File: src/rtl/modaddsub_pkg.sv
// Shared types and constants for the modular adder/subtractor pipeline.
package modaddsub_pkg;

    typedef enum logic [1:0] {
        StEmpty = 2'd0,
        StOne   = 2'd1,
        StTwo   = 2'd2
    } buf_state_e;

    // Dual-rail pairs are written as {rail_1, rail_0}.
    localparam logic [1:0] DR_NULL  = 2'b00;
    localparam logic [1:0] DR_TRUE  = 2'b01;
    localparam logic [1:0] DR_FALSE = 2'b10;

    localparam logic MODE_ADD = 1'b0;
    localparam logic MODE_SUB = 1'b1;

    function automatic logic [1:0] dr_encode(logic v);
        return v ? DR_TRUE : DR_FALSE;
    endfunction

endpackage

File: src/rtl/modaddsub_stage1_pipe_if.sv
// Valid/ready beat interface between the operand source, stage 1 and the carry stages.
interface modaddsub_stage1_pipe_if #(
    parameter int unsigned WIDTH = 4
);
    logic             in_valid;
    logic             in_ready;
    logic             s;
    logic [WIDTH-1:0] x;
    logic [WIDTH-1:0] y;
    logic             out_valid;
    logic             out_ready;
    logic             out_s;
    logic [WIDTH:1]   b_0;
    logic [WIDTH:1]   b_1;
    logic [WIDTH-1:0] a_0;
    logic [WIDTH-1:0] a_1;

    modport master (
        output in_valid, s, x, y, out_ready,
        input  in_ready, out_valid, out_s, b_0, b_1, a_0, a_1
    );

    modport slave (
        input  in_valid, s, x, y, out_ready,
        output in_ready, out_valid, out_s, b_0, b_1, a_0, a_1
    );

endinterface

File: src/rtl/stage1_bit_cell.sv
// Per-bit encoder: dual-rail propagate and generate terms for one operand bit.
module stage1_bit_cell
    import modaddsub_pkg::*;
(
    input  logic i_s,
    input  logic i_x,
    input  logic i_y,
    output logic o_a_0,
    output logic o_a_1,
    output logic o_b_0,
    output logic o_b_1
);
    logic       w_yc;
    logic [1:0] w_a;
    logic [1:0] w_b;

    assign w_yc  = (i_s == MODE_SUB) ? ~i_y : i_y;
    assign w_a   = dr_encode(i_x ^ w_yc);
    assign w_b   = dr_encode(i_x & w_yc);
    assign o_a_0 = w_a[0];
    assign o_a_1 = w_a[1];
    assign o_b_0 = w_b[0];
    assign o_b_1 = w_b[1];

endmodule

File: src/rtl/modaddsub_stage1_pipe.sv
// Stage 1 of the modular adder/subtractor: bit-cell array feeding a two-entry skid buffer.
module modaddsub_stage1_pipe
    import modaddsub_pkg::*;
#(
    parameter int unsigned WIDTH = 4
) (
    input logic                          clk,
    input logic                          rst,
    modaddsub_stage1_pipe_if.slave       bus
);
    localparam int unsigned BeatW = 4 * WIDTH + 1;

    logic [WIDTH-1:0] w_a_0;
    logic [WIDTH-1:0] w_a_1;
    logic [WIDTH:1]   w_b_0;
    logic [WIDTH:1]   w_b_1;
    logic [BeatW-1:0] w_beat;
    logic             w_acc;
    logic             w_pop;

    buf_state_e       r_state;
    logic [BeatW-1:0] r_main;
    logic [BeatW-1:0] r_skid;

    for (genvar i = 0; i < WIDTH; i++) begin : g_cell
        stage1_bit_cell u_cell (
            .i_s   (bus.s),
            .i_x   (bus.x[i]),
            .i_y   (bus.y[i]),
            .o_a_0 (w_a_0[i]),
            .o_a_1 (w_a_1[i]),
            .o_b_0 (w_b_0[i+1]),
            .o_b_1 (w_b_1[i+1])
        );
    end

    // Beat layout: {s, b_1, b_0, a_1, a_0}; all-zero is the NULL beat.
    assign w_beat = {bus.s, w_b_1, w_b_0, w_a_1, w_a_0};

    assign bus.in_ready  = (r_state != StTwo) && !rst;
    assign bus.out_valid = (r_state != StEmpty);
    assign w_acc         = bus.in_valid && bus.in_ready;
    assign w_pop         = bus.out_valid && bus.out_ready;

    always_ff @(posedge clk) begin
        if (rst) begin
            r_state <= StEmpty;
            r_main  <= '0;
            r_skid  <= '0;
        end else begin
            case (r_state)
                StEmpty: begin
                    if (w_acc) begin
                        r_main  <= w_beat;
                        r_state <= StOne;
                    end
                end
                StOne: begin
                    if (w_acc && !w_pop) begin
                        r_skid  <= w_beat;
                        r_state <= StTwo;
                    end else if (w_acc && w_pop) begin
                        r_main  <= w_beat;
                    end else if (w_pop) begin
                        r_main  <= '0;
                        r_state <= StEmpty;
                    end
                end
                StTwo: begin
                    if (w_pop) begin
                        r_main  <= r_skid;
                        r_skid  <= '0;
                        r_state <= StOne;
                    end
                end
                default: begin
                    r_main  <= '0;
                    r_skid  <= '0;
                    r_state <= StEmpty;
                end
            endcase
        end
    end

    // Main is cleared whenever it is not holding a beat, so idle outputs read NULL.
    assign bus.out_s = r_main[BeatW-1];
    assign bus.b_1   = r_main[4*WIDTH-1 -: WIDTH];
    assign bus.b_0   = r_main[3*WIDTH-1 -: WIDTH];
    assign bus.a_1   = r_main[2*WIDTH-1 -: WIDTH];
    assign bus.a_0   = r_main[WIDTH-1:0];

endmodule

File: src/flat_wrapper.sv
// flat-port wrapper written by rule: the top's interface ports become plain ports
module modaddsub_stage1_pipe_flat import modaddsub_pkg::*;
#(
    parameter int unsigned WIDTH = 4
)
  (clk, rst, bus_in_valid, bus_s, bus_x, bus_y, bus_out_ready, bus_in_ready, bus_out_valid, bus_out_s, bus_b_0, bus_b_1, bus_a_0, bus_a_1);
  modaddsub_stage1_pipe_if #(.WIDTH(WIDTH)) bus_i ();
  input logic clk;
  input logic rst;
  input wire logic [$bits(bus_i.in_valid)-1:0] bus_in_valid;
  input wire logic [$bits(bus_i.s)-1:0] bus_s;
  input wire logic [$bits(bus_i.x)-1:0] bus_x;
  input wire logic [$bits(bus_i.y)-1:0] bus_y;
  input wire logic [$bits(bus_i.out_ready)-1:0] bus_out_ready;
  output wire logic [$bits(bus_i.in_ready)-1:0] bus_in_ready;
  output wire logic [$bits(bus_i.out_valid)-1:0] bus_out_valid;
  output wire logic [$bits(bus_i.out_s)-1:0] bus_out_s;
  output wire logic [$bits(bus_i.b_0)-1:0] bus_b_0;
  output wire logic [$bits(bus_i.b_1)-1:0] bus_b_1;
  output wire logic [$bits(bus_i.a_0)-1:0] bus_a_0;
  output wire logic [$bits(bus_i.a_1)-1:0] bus_a_1;
  assign bus_i.in_valid = bus_in_valid;
  assign bus_i.s = bus_s;
  assign bus_i.x = bus_x;
  assign bus_i.y = bus_y;
  assign bus_i.out_ready = bus_out_ready;
  assign bus_in_ready = bus_i.in_ready;
  assign bus_out_valid = bus_i.out_valid;
  assign bus_out_s = bus_i.out_s;
  assign bus_b_0 = bus_i.b_0;
  assign bus_b_1 = bus_i.b_1;
  assign bus_a_0 = bus_i.a_0;
  assign bus_a_1 = bus_i.a_1;
  modaddsub_stage1_pipe #(.WIDTH(WIDTH)) u_core (.clk(clk), .rst(rst), .bus(bus_i));
endmodule
File: config.mk
export PLATFORM = asap7
export DESIGN_NAME = modaddsub_stage1_pipe_flat
export DESIGN_NICKNAME = d
export VERILOG_FILES = /design/src/rtl/modaddsub_pkg.sv /design/src/rtl/modaddsub_stage1_pipe_if.sv /design/src/rtl/stage1_bit_cell.sv /design/src/rtl/modaddsub_stage1_pipe.sv /design/src/flat_wrapper.sv
export SDC_FILE = /design/constraint.sdc
export NUM_CORES = 1
export LEC_CHECK = 0
export BUFFER_PORTS_ARGS = -buffer_cell BUFx2_ASAP7_75t_R
export CAP_MARGIN = 0
export CORE_UTILIZATION = 63
export CORNER = WC
export DETAILED_ROUTE_END_ITERATION = 7
export GPL_ROUTABILITY_DRIVEN = 0
export PLACE_DENSITY_LB_ADDON = 0.15
export SYNTH_ARGS = -nofsm -noshare
export SYNTH_HDL_FRONTEND = slang
export SYNTH_HIERARCHICAL = 1
export SYNTH_MINIMUM_KEEP_SIZE = 0
export SYNTH_SLANG_ARGS = --single-unit
File: constraint.sdc
# times in ps, capacitances in fF
create_clock -name clk -period 657 [get_ports clk]
set_input_delay 131.4 -clock clk [delete_from_list [all_inputs] [get_ports clk]]
set_output_delay 131.4 -clock clk [all_outputs]
set_load 1 [all_outputs]
# Word level (Yosys, flattened, before mapping)

Cells that the tools add are included.

Eq/ne operators: 10
Reductions and logical operators: 12
Bitwise logic cells: 13
Multiplexer cells: 26

Operator list:

| cell                                                                     | number |
|---|---|
| 17-bit 2-to-1 mux                                                        | 6 |
| 17-bit case mux with 3 select lines                                      | 2 |
| 2-bit 2-to-1 mux                                                         | 13 |
| 4-bit AND reduction                                                      | 2 |
| 2-bit by 1-bit inequality test with 1-bit output (second input constant) | 3 |
| 3-bit by 1-bit inequality test with 1-bit output (second input constant) | 2 |
| 2-bit case mux with 3 select lines                                       | 1 |
| 1-bit logical AND                                                        | 5 |
| 1-bit NOT                                                                | 5 |
| 1-bit bitwise AND                                                        | 4 |
| 1-bit 2-to-1 mux                                                         | 4 |
| 2-bit inequality test (second input constant)                            | 2 |
| 1-bit XOR                                                                | 4 |
| 3-bit by 2-bit inequality test with 1-bit output (second input constant) | 1 |
| 3-bit AND reduction                                                      | 1 |
| 2-bit by 1-bit equality test with 1-bit output (second input constant)   | 1 |
| 2-bit equality test (second input constant)                              | 1 |
| 1-bit logical NOT                                                        | 2 |
| 2-bit logical NOT                                                        | 1 |
| 2-bit nonzero test                                                       | 1 |

Output and inout port bits: 19
Input port bits: 13
Word-level logic and storage cells: 64
Flip-flop bits (word level): 36

# Logic depth before layout (Yosys ltp)

Gate-level depths: netlist of the first run.

Depth after elaboration: 7
Gate-level depth with buffers: 7
Gate-level depth less buffers: 5

# Modules after synthesis

The synthesis of the first run kept the hierarchy.

Modules (own cells, without submodules):

| module                | cells an instance | times used | sequential area each (um^2) | area each (um^2) |
|---|---|---|---|---|
| modaddsub_stage1_pipe | 227               | 1          | 10.498                      | 29.554 |
| stage1_bit_cell       | 5                 | 4          | 0.000                       | 0.685 |

# Worst setup path before layout of the first run

Ideal clock, no wire load.

Path type: input port to flip-flop
Start point: input port bus_s
End point: register u_core.r_main[2]
Data arrival time: 355.7 ps
Buffers on the path: 1
Required time: 629.7 ps
Slack: 274.0 ps
Cell stages on the path: 6
Library setup time: 27.3 ps
Cells stage by stage: XOR2x2 > XOR2x1 > AND3x1 > AO221x1 > OA211x2 > BUFx3

Cells in the longest elaborated chain, start to end: 6
Elaborated cells on any way between the ends: 7
Classes of those cells: mux: 6; bitwise: 1

Ends and longest elaborated chain:

| item                                    | line                        | RTL |
|---|---|---|
| from (decl)                             | flat_wrapper.sv:11          | `input wire logic [$bits(bus_i.s)-1:0] bus_s;` |
| 1-bit 2-to-1 mux (*)                    | stage1_bit_cell.sv:17       | `assign w_yc = (i_s == MODE_SUB) ? ~i_y : i_y;` |
| 1-bit XOR (*)                           | stage1_bit_cell.sv:18       | `assign w_a = dr_encode(i_x ^ w_yc);` |
| 2-bit 2-to-1 mux (*)                    | modaddsub_pkg.sv:19         | `return v ? DR_TRUE : DR_FALSE;` |
| net u_core.w_a_0[2]                     | modaddsub_stage1_pipe.sv:13 | `logic [WIDTH-1:0] w_a_0;` |
| 17-bit 2-to-1 mux                       | modaddsub_stage1_pipe.sv:62 | `end else if (w_acc && w_pop) begin` |
| 17-bit 2-to-1 mux                       | modaddsub_stage1_pipe.sv:59 | `if (w_acc && !w_pop) begin` |
| 17-bit case mux with 3 select lines (*) | modaddsub_stage1_pipe.sv:51 | `case (r_state)` |
| to (signal assigned)                    | modaddsub_stage1_pipe.sv:54 | `r_main <= w_beat;` |
| to (signal assigned)                    | modaddsub_stage1_pipe.sv:63 | `r_main <= w_beat;` |
| to (signal assigned)                    | modaddsub_stage1_pipe.sv:71 | `r_main <= r_skid;` |
| to (decl)                               | modaddsub_stage1_pipe.sv:22 | `logic [BeatW-1:0] r_main;` |

Mark *: on every way through the listed nets, which the timed path passes. The rest lies on a longest branch. The select of a mux whose other input is x is not followed.
A chain may end at the register's enable or synchronous reset.

# Worst setup path after layout of the first run

Start point: register u_core.r_state[1]
End point: output port bus_in_ready

Cells in the longest elaborated chain, start to end: 2

Ends and longest elaborated chain:

| item                   | line                        | RTL |
|---|---|---|
| from (decl)            | modaddsub_stage1_pipe.sv:21 | `buf_state_e r_state;` |
| from (signal assigned) | modaddsub_stage1_pipe.sv:47 | `r_state <= StEmpty;` |
| from (signal assigned) | modaddsub_stage1_pipe.sv:55 | `r_state <= StOne;` |
| from (signal assigned) | modaddsub_stage1_pipe.sv:61 | `r_state <= StTwo;` |
| 2-bit inequality test  | modaddsub_stage1_pipe.sv:40 | `assign bus.in_ready = (r_state != StTwo) && !rst;` |
| 1-bit logical AND      | modaddsub_stage1_pipe.sv:40 |  |
| to (decl)              | flat_wrapper.sv:15          | `output wire logic [$bits(bus_i.in_ready)-1:0] bus_in_ready;` |

No other way between the ends.

==> results of run 1 <==
final cells by class:
class	instances	area, um2	area share [%]
Inverter	30	1.37	3.97
Tap cell	52	1.52	4.39
Clock buffer	8	0.991	2.87
Multi-Input combinational cell	152	17.5	50.7
Sequential cell	36	10.5	30.4
Timing Repair Buffer	36	2.62	7.60
flip-flops by register name, summed over array words and instances (netlist names):
signal          cells
u_core/r_skid      17
u_core/r_state      2
u_core/r_main      17
how the worst max path moves through the flow:
stage / cells after the start / start / end / slack (ps)
global route: 4 / u_core/r_state[1]$_SDFFE_PP0P_ / bus_in_ready / 79
finish: 4 / u_core/r_state[1]$_SDFFE_PP0P_ / bus_in_ready / 98
CTS: 4 / u_core/r_state[1]$_SDFFE_PP0P_ / bus_in_ready / 98
detailed placement: 6 / bus_out_ready / u_core/r_main[14]$_SDFFE_PP0P_ / 167
floorplan: 6 / bus_s / u_core/r_main[2]$_SDFFE_PP0P_ / 274
global placement: 6 / bus_out_ready / u_core/r_main[8]$_SDFFE_PP0P_ / 171
routing by layer:
layer	part of all wire, %	vias up	track usage, %
M1	-	876	-
M6	0	0	0
M3	49	128	16.6
M7	0	-	0
M4	9.5	22	2.87
M2	39	1190	20.1
M5	2.8	0	2.65
cell usage after synthesis (5+ instances only):
library cell	number	share of area (%)
AND3x1	10	2.7
AND2x2	7	1.9
INVx1	29	3.9
BUFx2	14	3.2
NAND2x1	6	1.6
DFFHQNx1	36	33
NOR2x1	25	6.8
AND5x1	13	4.7
AOI22x1	9	4.1
AO21x1	30	8.1
AO32x1	5	1.8
BUFx3	7	1.9
BUFx6f	7	3.2
OA211x2	6	2.2
OAI22x1	13	5.9
kinds of logic (layout without fill, tap and decap cells):
logic type / after synthesis / count (layout) / share of synthesized area [%]
AOI/OAI and AO/OA: 73 / 73 / 27.4
buffers and inverters: 59 / 74 / 13.3
DFF: 36 / 36 / 32.5
and+or+nand+nor: 67 / 67 / 20.5
xor gates and xnor gates: 12 / 12 / 6.32
per-stage QoR:
stage                     total power [W]  instance area [um2]  utilization (%)  hold WS (ps)  setup slack (ps)
after floorplan                 0.0000982                 32.3                -          74.3               274
after global routing             0.000143                 34.5             69.0          78.2              79.4
after CTS                        0.000139                 34.5             69.0          76.6              97.7
final                            0.000139                 34.5             69.0          75.6              98.0
after detailed placement         0.000102                 33.5             67.0          77.2               167
after global placement           0.000102                 33.5             67.0          76.6               171
power by group:
part           switching (W)  internal, W
combinational      0.0000218    0.0000179
sequential        0.00000302    0.0000571
clock              0.0000179    0.0000213
==> impl_results.md, run 1 <==
* DRC Markers at 0
* CP Buf/Inv Count at 2
* Die W at 9.16 um
* Die H at 9.16 um
* Outcome: finished, final reports clean
* Initial DRC Count at 21
* Wl on M2 at 222 um
* Tcrit/Tclk final at 85.1%
* # setup viols final at 0
* Root buf cell: BUFx2
* Global route overflow at 0
* Max stage delay cell, worst path: DFFHQNx2
* CP max FO at 17
* H-Tree Depth at 2
* Clock sink count at 36
* DR vias at 2,216
* Flops & latches, synth at 36
* Critical Path Start Type: flop
* Tightest Pin Transition at 215 ps
* CP peak stage delay at 152 ps
* Commonest non-fill, non-tap cell in the layout: BUFx2
* Leak at 381 nW
* R2r endpoint: u_core/r_main[14]$_SDFFE_PP0P_
* Clock Path Buffers at 2
* Min-delay src: u_core/r_main[9]$_SDFFE_PP0P_
* Critical Path End Type: output pin
* Initial Util at 64.5%
* WS Path Type: reg2out
* Post-DP HPWL at 392 um
* Hold Crit Class: reg2reg
* Post-CTS Setup Bufs at 0
* RR Startpoint: u_core/r_state[1]$_SDFFE_PP0P_
* Via-per-instance ratio at 7.06
* Ant. Diodes at 0
* Row count at 26
* Proportion of layout cells with a drive suffix above 1 at 26.0%
* Netlist area before placement at 32.3 um2
* Die area at 83.9 um2
* Non-Filler Instances at 314
* Worst skew pair latency at 79 ps
* Setup_tns at 0 ps
* M3 routed WL at 276 um
* Post_cts resized at 0
* Worst IR Drop VDD at 1310 uV
* DP Cell Count at 306
* Fin. max-slew vios at 0
* Yosys warnings at 37
* Synth Flop Type: DFFHQNx1
* Data arrival, critical path at 428 ps
* Max Cap Viol at 0
* First-pass GRT wire length at 946 um
* Final hold vios at 0
* Async SR Flop Fraction at 0%
* Largest net degree at the start of global routing at 32
* Vias in the first global route at 1,996
* Reg2reg setup slack at 214 ps
* Drt wl/cell at 1.81 um
* NumNets Final at 274
* Worst Skew at 7.47 ps
* Fill count at 273
* RSZ-0062 raised after global routing: false
* Most frequent cells in the layout: BUFx2 (42), DFFHQNx1 (35), AO21x1 (30), INVx1 (29), NOR2x1 (25)
* CORE AREA at 50.0 um2
* Routed WL at 569 um
* DRT Pass-1 Iters at 4
* Port buffer count at 31
* Delay-heaviest family, CP: flip-flops
* FMAX at 1.79 GHz
* Endpoint, Worst Hold: u_core/r_main[9]$_SDFFE_PP0P_
* Total GRT Usage at 8.69%
* Cts hold-fix bufs at 0
* Synth Instances at 247
* TritonCTS clock tree: done
* Relative slew slack at 32.7%
* Syn Area/Cell at 0.131 um2
* Clock-pin slew on the worst setup and hold paths at 55 ps
* WL M4 at 54 um
* Critical Path RT at 526 ps
* IO Pins at 32
* Worst hold path depth at 1
* Worst reg-to-reg path cell count at 4
* PD cells at 4040 nW/um2
* Seq/Total Area, Yosys at 32.5%
* Final min period at 559 ps
* Cts bufs inserted at 5
* CP cell instances: INVx1 > AND2x2 > NOR2x1 > BUFx2
* Syn Nets at 260
* Area grow syn2layout at 6.91%
* Unique cell type count in the Yosys netlist at 28
* Post-route ant nets at 0
(Power assumes the default switching activity.)
==> run 2: changes to the inputs <==
--- a/config.mk
+++ b/config.mk
@@ -11,6 +11,7 @@
 export CORNER = WC
 export DETAILED_ROUTE_END_ITERATION = 7
 export GPL_ROUTABILITY_DRIVEN = 0
+export MAX_ROUTING_LAYER = M5
 export PLACE_DENSITY_LB_ADDON = 0.15
 export SYNTH_ARGS = -nofsm -noshare
 export SYNTH_HDL_FRONTEND = slang
==> run 2 against run 1 <==
Final cell count stayed put. Global-route usage rose by 2.4 points. Critical path depth unchanged. Non-clock buffer count is the same. Worst hold slack improved by 0.74 ps. Sequential share of layout area is the same. Sequential cell count unchanged. Combinational power is essentially flat. Clock power decreased by 2%. Cell area unchanged. Setup slack improved by 0.91 ps.
==> impl_results.md, run 2 (synthesis gave the netlist of run 1 again) <==
* DRT Pass-1 Iters at 4
* FMAX at 1.79 GHz
* Row count at 26
* Die area at 83.9 um2
* TritonCTS clock tree: done
* Leak at 381 nW
* Global route overflow at 0
* Root buf cell: BUFx2
* DR vias at 2,219
* Routed WL at 558 um
* Tcrit/Tclk final at 84.9%
* Clock sink count at 36
* Top Registers: u_core/r_main (17), u_core/r_skid (17), u_core/r_state (2)
* Data arrival, critical path at 427 ps
* Area grow syn2layout at 6.91%
* Final hold vios at 0
* CP cell instances: INVx1 > AND2x2 > NOR2x1 > BUFx2
* Fin. max-slew vios at 0
* Proportion of layout cells with a drive suffix above 1 at 26.0%
* Critical Path End Type: output pin
* Worst Skew at 6.07 ps
* Commonest non-fill, non-tap cell in the layout: BUFx2
* Most frequent cells in the layout: BUFx2 (42), DFFHQNx1 (35), AO21x1 (30), INVx1 (29), NOR2x1 (25)
* Post_cts resized at 0
* Max stage delay cell, worst path: DFFHQNx2
* Ant. Diodes at 0
* Critical Path RT at 526 ps
* DP Cell Count at 306
* Clock Path Buffers at 2
* Port buffer count at 31
* Die W at 9.16 um
* Relative slew slack at 30.2%
* Setup_tns at 0 ps
* # setup viols final at 0
* Via-per-instance ratio at 7.07
* Worst Setup SP: u_core/r_state[1]$_SDFFE_PP0P_
* First-pass GRT wire length at 923 um
* Worst reg-to-reg path cell count at 4
* Post-route ant nets at 0
* H-Tree Depth at 2
* Worst skew pair latency at 77 ps
* CP max FO at 17
* R2r endpoint: u_core/r_main[14]$_SDFFE_PP0P_
* Die H at 9.16 um
* Fill count at 284
* PD cells at 4020 nW/um2
* Reg2reg setup slack at 212 ps
* Final min period at 558 ps
* Tightest Pin Transition at 223 ps
* Clock-pin slew on the worst setup and hold paths at 55 ps
* Non-Filler Instances at 314
* Max Cap Viol at 0
* Initial DRC Count at 34
* NumNets Final at 274
* M3 routed WL at 274 um
* Tot Pwr at 0.000139 W
* CP endpoint: bus_in_ready
* Critical Path Start Type: flop
* Vias in the first global route at 1,984
* RSZ-0062 raised after global routing: false
* Post-CTS Setup Bufs at 0
* WL M4 at 56 um
* RR Startpoint: u_core/r_state[1]$_SDFFE_PP0P_
* CP peak stage delay at 150 ps
* Post-DP HPWL at 389 um
* DRC Markers at 0
* Cts bufs inserted at 5
* WS Path Type: reg2out
* CORE AREA at 50.0 um2
* Cts hold-fix bufs at 0
* Hold Crit Class: reg2reg
* Largest net degree at the start of global routing at 32
* Wl on M2 at 213 um
* Worst IR Drop VDD at 1540 uV
* Total GRT Usage at 11.1%
* Drt wl/cell at 1.78 um
* Outcome: finished, final reports clean
* IO Pins at 32
* Initial Util at 64.5%
==> run 2: cell counts in the layout (fill, tap and decap cells not counted) <==
Identical to the previous run, type by type.
==> run 2: critical path, delay by kind of cell, from the launching register on <==
kind / cells / cell delay, ps
buffers and inverters: 2 / 105
and+or+nand+nor: 2 / 93
DFF: 1 / 150
==> run 2: per-layer routing <==
metal	vias to the layer above	part of all wire, %	GRT usage [%]
M1	874	-	-
M2	1191	38	20.0
M3	135	49	16.3
M4	19	10	2.54
M5	0	2.3	2.45
M6	0	0	-
M7	-	0	-
==> run 2: report_power, final <==
group           total, W  leakage (nW)  switching [W]  internal [W]
Clock          0.0000385          17.4      0.0000172     0.0000213
Combinational  0.0000400           267      0.0000218     0.0000179
Sequential     0.0000602          95.6     0.00000298     0.0000571
==> run 2: worst min-delay path by stage <==
stage	startpoint	endpoint	slack, ps	depth (start not counted)
2_1_floorplan	u_core/r_main[0]$_SDFFE_PP0P_	u_core/r_main[0]$_SDFFE_PP0P_	74	1
3_3_place_gp	u_core/r_main[11]$_SDFFE_PP0P_	u_core/r_main[11]$_SDFFE_PP0P_	77	1
3_5_place_dp	u_core/r_main[16]$_SDFFE_PP0P_	u_core/r_main[16]$_SDFFE_PP0P_	77	1
4_1_cts	u_core/r_main[16]$_SDFFE_PP0P_	u_core/r_main[16]$_SDFFE_PP0P_	77	1
5_1_grt	u_core/r_main[16]$_SDFFE_PP0P_	u_core/r_main[16]$_SDFFE_PP0P_	77	1
6_report	u_core/r_main[1]$_SDFFE_PP0P_	u_core/r_main[1]$_SDFFE_PP0P_	76	1
==> run 2: final cells by class <==
class                   instances  area [um2]  area share (%)
multi-input cells             152        17.5            50.7
well taps                      52        1.52            4.39
flip-flops and latches         36        10.5            30.4
clock buffers                   8       0.991            2.87
inverters                      30        1.37            3.97
repair buffers                 36        2.62            7.60
==> run 2: per-stage QoR <==
stage / setup slack, ps / hold slack (ps) / utilization (%) / instance area, um2
after floorplan: 274 / 74.3 / - / 32.3
after detailed placement: 165 / 77.1 / 67.0 / 33.5
after global routing: 83.3 / 76.9 / 69.0 / 34.5
final: 98.9 / 76.3 / 69.0 / 34.5
after global placement: 171 / 76.6 / 67.0 / 33.5
after CTS: 100 / 76.5 / 69.0 / 34.5
==> run 3: changes to the inputs <==
--- a/config.mk
+++ b/config.mk
@@ -5,9 +5,10 @@
 export SDC_FILE = /design/constraint.sdc
 export NUM_CORES = 1
 export LEC_CHECK = 0
+export ABC_AREA = 1
 export BUFFER_PORTS_ARGS = -buffer_cell BUFx2_ASAP7_75t_R
 export CAP_MARGIN = 0
-export CORE_UTILIZATION = 63
+export CORE_UTILIZATION = 53
 export CORNER = WC
 export DETAILED_ROUTE_END_ITERATION = 7
 export GPL_ROUTABILITY_DRIVEN = 0
==> constraint.sdc (replaced) <==
# times in ps, capacitances in fF
create_clock -name clk -period 480 [get_ports clk]
set_input_delay 96 -clock clk [delete_from_list [all_inputs] [get_ports clk]]
set_output_delay 96 -clock clk [all_outputs]
set_load 1 [all_outputs]
==> run 3 against run 2 <==
Sequential power grew 33%. First-iteration DRC count grew 41%. Largest cell class unchanged. Critical path depth is the same. Count of clock-buffer cells in the layout shrank 1.
==> impl_results.md, run 3 <==
* Reg2reg setup slack at 37 ps
* Yosys warnings at 37
* Reg area at 10.5 um2
* Post-synth top area cell: DFFHQNx1
* Flops & latches, synth at 36
* Outcome: finished, final reports clean
* FMAX at 2.18 GHz
* Post-route ant nets at 0
* Most frequent cells in the layout: BUFx2 (45), INVx1 (45), AOI21x1 (39), OAI21x1 (37), DFFHQNx1 (36)
* Seq/Total Area, Yosys at 28.7%
* TritonCTS clock tree: done
* Routed WL at 640 um
* Async SR Flop Fraction at 0%
* Clock-pin slew on the worst setup and hold paths at 57 ps
* Fin. max-slew vios at 0
* CORE AREA at 66.9 um2
* Final hold vios at 0
* Worst skew pair latency at 81 ps
* Initial DRC Count at 48
* Die W at 10.3 um
* Tcrit/Tclk final at 95.4%
* Tightest Pin Transition at 143 ps
* Port buffer count at 31
* R2r endpoint: u_core/r_skid[8]$_SDFFE_PP0P_
* Worst IR Drop VDD at 1760 uV
* Top Registers: u_core/r_main (17), u_core/r_skid (17), u_core/r_state (2)
* P_int at 0.000128 W
* Max Cap Viol at 0
* Commonest cells in the netlist: INVx1 (45), AOI21x1 (39), OAI21x1 (37)
* # setup viols final at 0
* Area grow syn2layout at 10.6%
* Die area at 106 um2
* Vias in the first global route at 2,272
* NumNets Final at 340
* Clk pwr share at 24.2%
* Ant. Diodes at 0
* WS Path Type: reg2out
* First-pass GRT wire length at 1080 um
* Row count at 30
* RSZ-0062 raised after global routing: false
* DRC Markers at 0
* Via-per-instance ratio at 6.32
* Final min period at 458 ps
* Cts bufs inserted at 5
* Tot Pwr at 0.000202 W
* CP max FO at 20
* Global route overflow at 0
* RR Startpoint: u_core/r_state[1]$_SDFFE_PP0P_
* Die H at 10.3 um
* Drt wl/cell at 1.65 um
* Initial Util at 54.6%
* Post-DP HPWL at 481 um
* Hold Crit Class: in2reg
* Setup_tns at 0 ps
* Total GRT Usage at 10.0%
* Gate power share at 36.2%
* Relative slew slack at 55.4%
* Clock Path Buffers at 2
* Clock sink count at 36
* Worst hold path depth at 2
* Fill count at 389
* Largest net degree at the start of global routing at 21
* Data arrival, critical path at 362 ps
* Synth Instances at 292
* Netlist area before placement at 36.5 um2
* DR vias at 2,453
* Min-delay src: bus_in_valid
* Post-synth top area share at 28.7%
* Critical Path End Type: output pin
* Syn Nets at 305
* Sw Share at 36.1%
* Root buf cell: BUFx2
* Critical Path RT at 384 ps
* DRT Pass-1 Iters at 4
* Leak at 447 nW
* Switch Pwr at 0.0000730 W
* CP peak stage delay at 96 ps
* Critical Path Start Type: flop
* Most common cell in the netlist: INVx1
* Max stage delay cell, worst path: DFFHQNx1
* Proportion of layout cells with a drive suffix above 1 at 25.9%
* Seq pwr share at 39.5%
* IO Pins at 32
* Area of the multi-input gates at 21.4 um2
* Worst reg-to-reg path cell count at 8
* CP cell instances: BUFx4f > AND2x2 > INVx1 > BUFx2
* Worst Skew at 8.36 ps
* Unique cell type count in the Yosys netlist at 26
* Synth Flop Type: DFFHQNx1
* Largest cells by area after synthesis: DFFHQNx1 (29%), AOI21x1 (12%), OAI21x1 (12%)
* H-Tree Depth at 2
* Syn Area/Cell at 0.125 um2
* PD cells at 5000 nW/um2
* Endpoint, Worst Hold: u_core/r_state[1]$_SDFFE_PP0P_
[run 3: cell types whose count changed in the layout (fill, tap and decap cells not counted), sizes merged, moves of 8 or more]
cell	change
NOR2	-8
AOI21	+39
NAND2	+31
AOI22	-8
AO21	-25
AND5	-13
INV	+22
BUF	+9
OAI22	-13
OAI21	+37
AO22	+12
[run 3: critical path, delay by kind of cell, from the launching register on]
family / cells / cell delay [ps]
simple gates: 1 / 71
buf+inv: 3 / 110
flops: 1 / 96
[run 3: logic make-up after synthesis]
group | Yosys count | share of synthesized area [%]
AND/OR/NAND/NOR | 79 | 22.4
flip-flops | 36 | 28.7
XOR/XNOR | 12 | 5.43
buffers and inverters | 69 | 12.8
AO/OA/AOI/OAI | 96 | 30.7
[run 3: power by group through the flow]
stage / registers, W / clock network, W / logic, W
floorplan: 0.0000830 / 0 / 0.0000636
global placement: 0.0000834 / 0 / 0.0000718
detailed placement: 0.0000834 / 0 / 0.0000722
CTS: 0.0000799 / 0.0000494 / 0.0000734
global route: 0.0000802 / 0.0000515 / 0.0000768
finish: 0.0000798 / 0.0000489 / 0.0000731
[run 3: what timing repair did]
action                                 CTS  global route
resized for setup                        1             0
setup buffers                            2             0
setup endpoints to repair                1             0
endpoints found under the hold margin    0             0
hold buffers                             0             0
[run 3: per-stage QoR]
step / worst slack (ps) / hold WS [ps] / area, um2 / utilization, % / cells
4_1_cts: 24.5 / 54.2 / 40.4 / 60.4 / 388
2_1_floorplan: 46.4 / 89.3 / 36.5 / - / 292
3_5_place_dp: 59.4 / 92.3 / 39.4 / 58.8 / 378
3_3_place_gp: 62.9 / 90.8 / 39.4 / 58.8 / 378
6_report: 22.2 / 55.3 / 40.4 / 60.4 / 388
5_1_grt: 7.78 / 49.6 / 40.4 / 60.4 / 388
[run 3: metal layers]
metal	vias to the layer above	routed length [um]	global-route usage, %
M4	18	40	2.36
M7	-	0	-
M5	0	11	1.64
M3	100	297	14.2
M6	0	0	-
M1	998	-	-
M2	1337	290	19.2
[run 3: worst max-delay path by stage]
stage / from / endpoint / slack [ps] / depth (start not counted)
after floorplan: u_core/r_state[1]$_SDFFE_PP0P_ / u_core/r_state[1]$_SDFFE_PP0P_ / 46 / 7
after global placement: u_core/r_state[0]$_SDFFE_PP0P_ / u_core/r_state[1]$_SDFFE_PP0P_ / 63 / 5
after detailed placement: u_core/r_state[0]$_SDFFE_PP0P_ / u_core/r_state[1]$_SDFFE_PP0P_ / 59 / 5
after CTS: u_core/r_state[1]$_SDFFE_PP0P_ / bus_out_valid / 24 / 4
after global routing: u_core/r_state[1]$_SDFFE_PP0P_ / bus_out_valid / 8 / 4
final: u_core/r_state[1]$_SDFFE_PP0P_ / bus_out_valid / 22 / 4
[run 3: layout make-up]
cell class              count  share of cell area (%)
clock buffers               7                    1.91
well taps                  60                    4.33
multi-input cells         187                    52.9
repair buffers             46                    8.66
clock inverters             1                   0.253
inverters                  51                    5.99
flip-flops and latches     36                    26.0
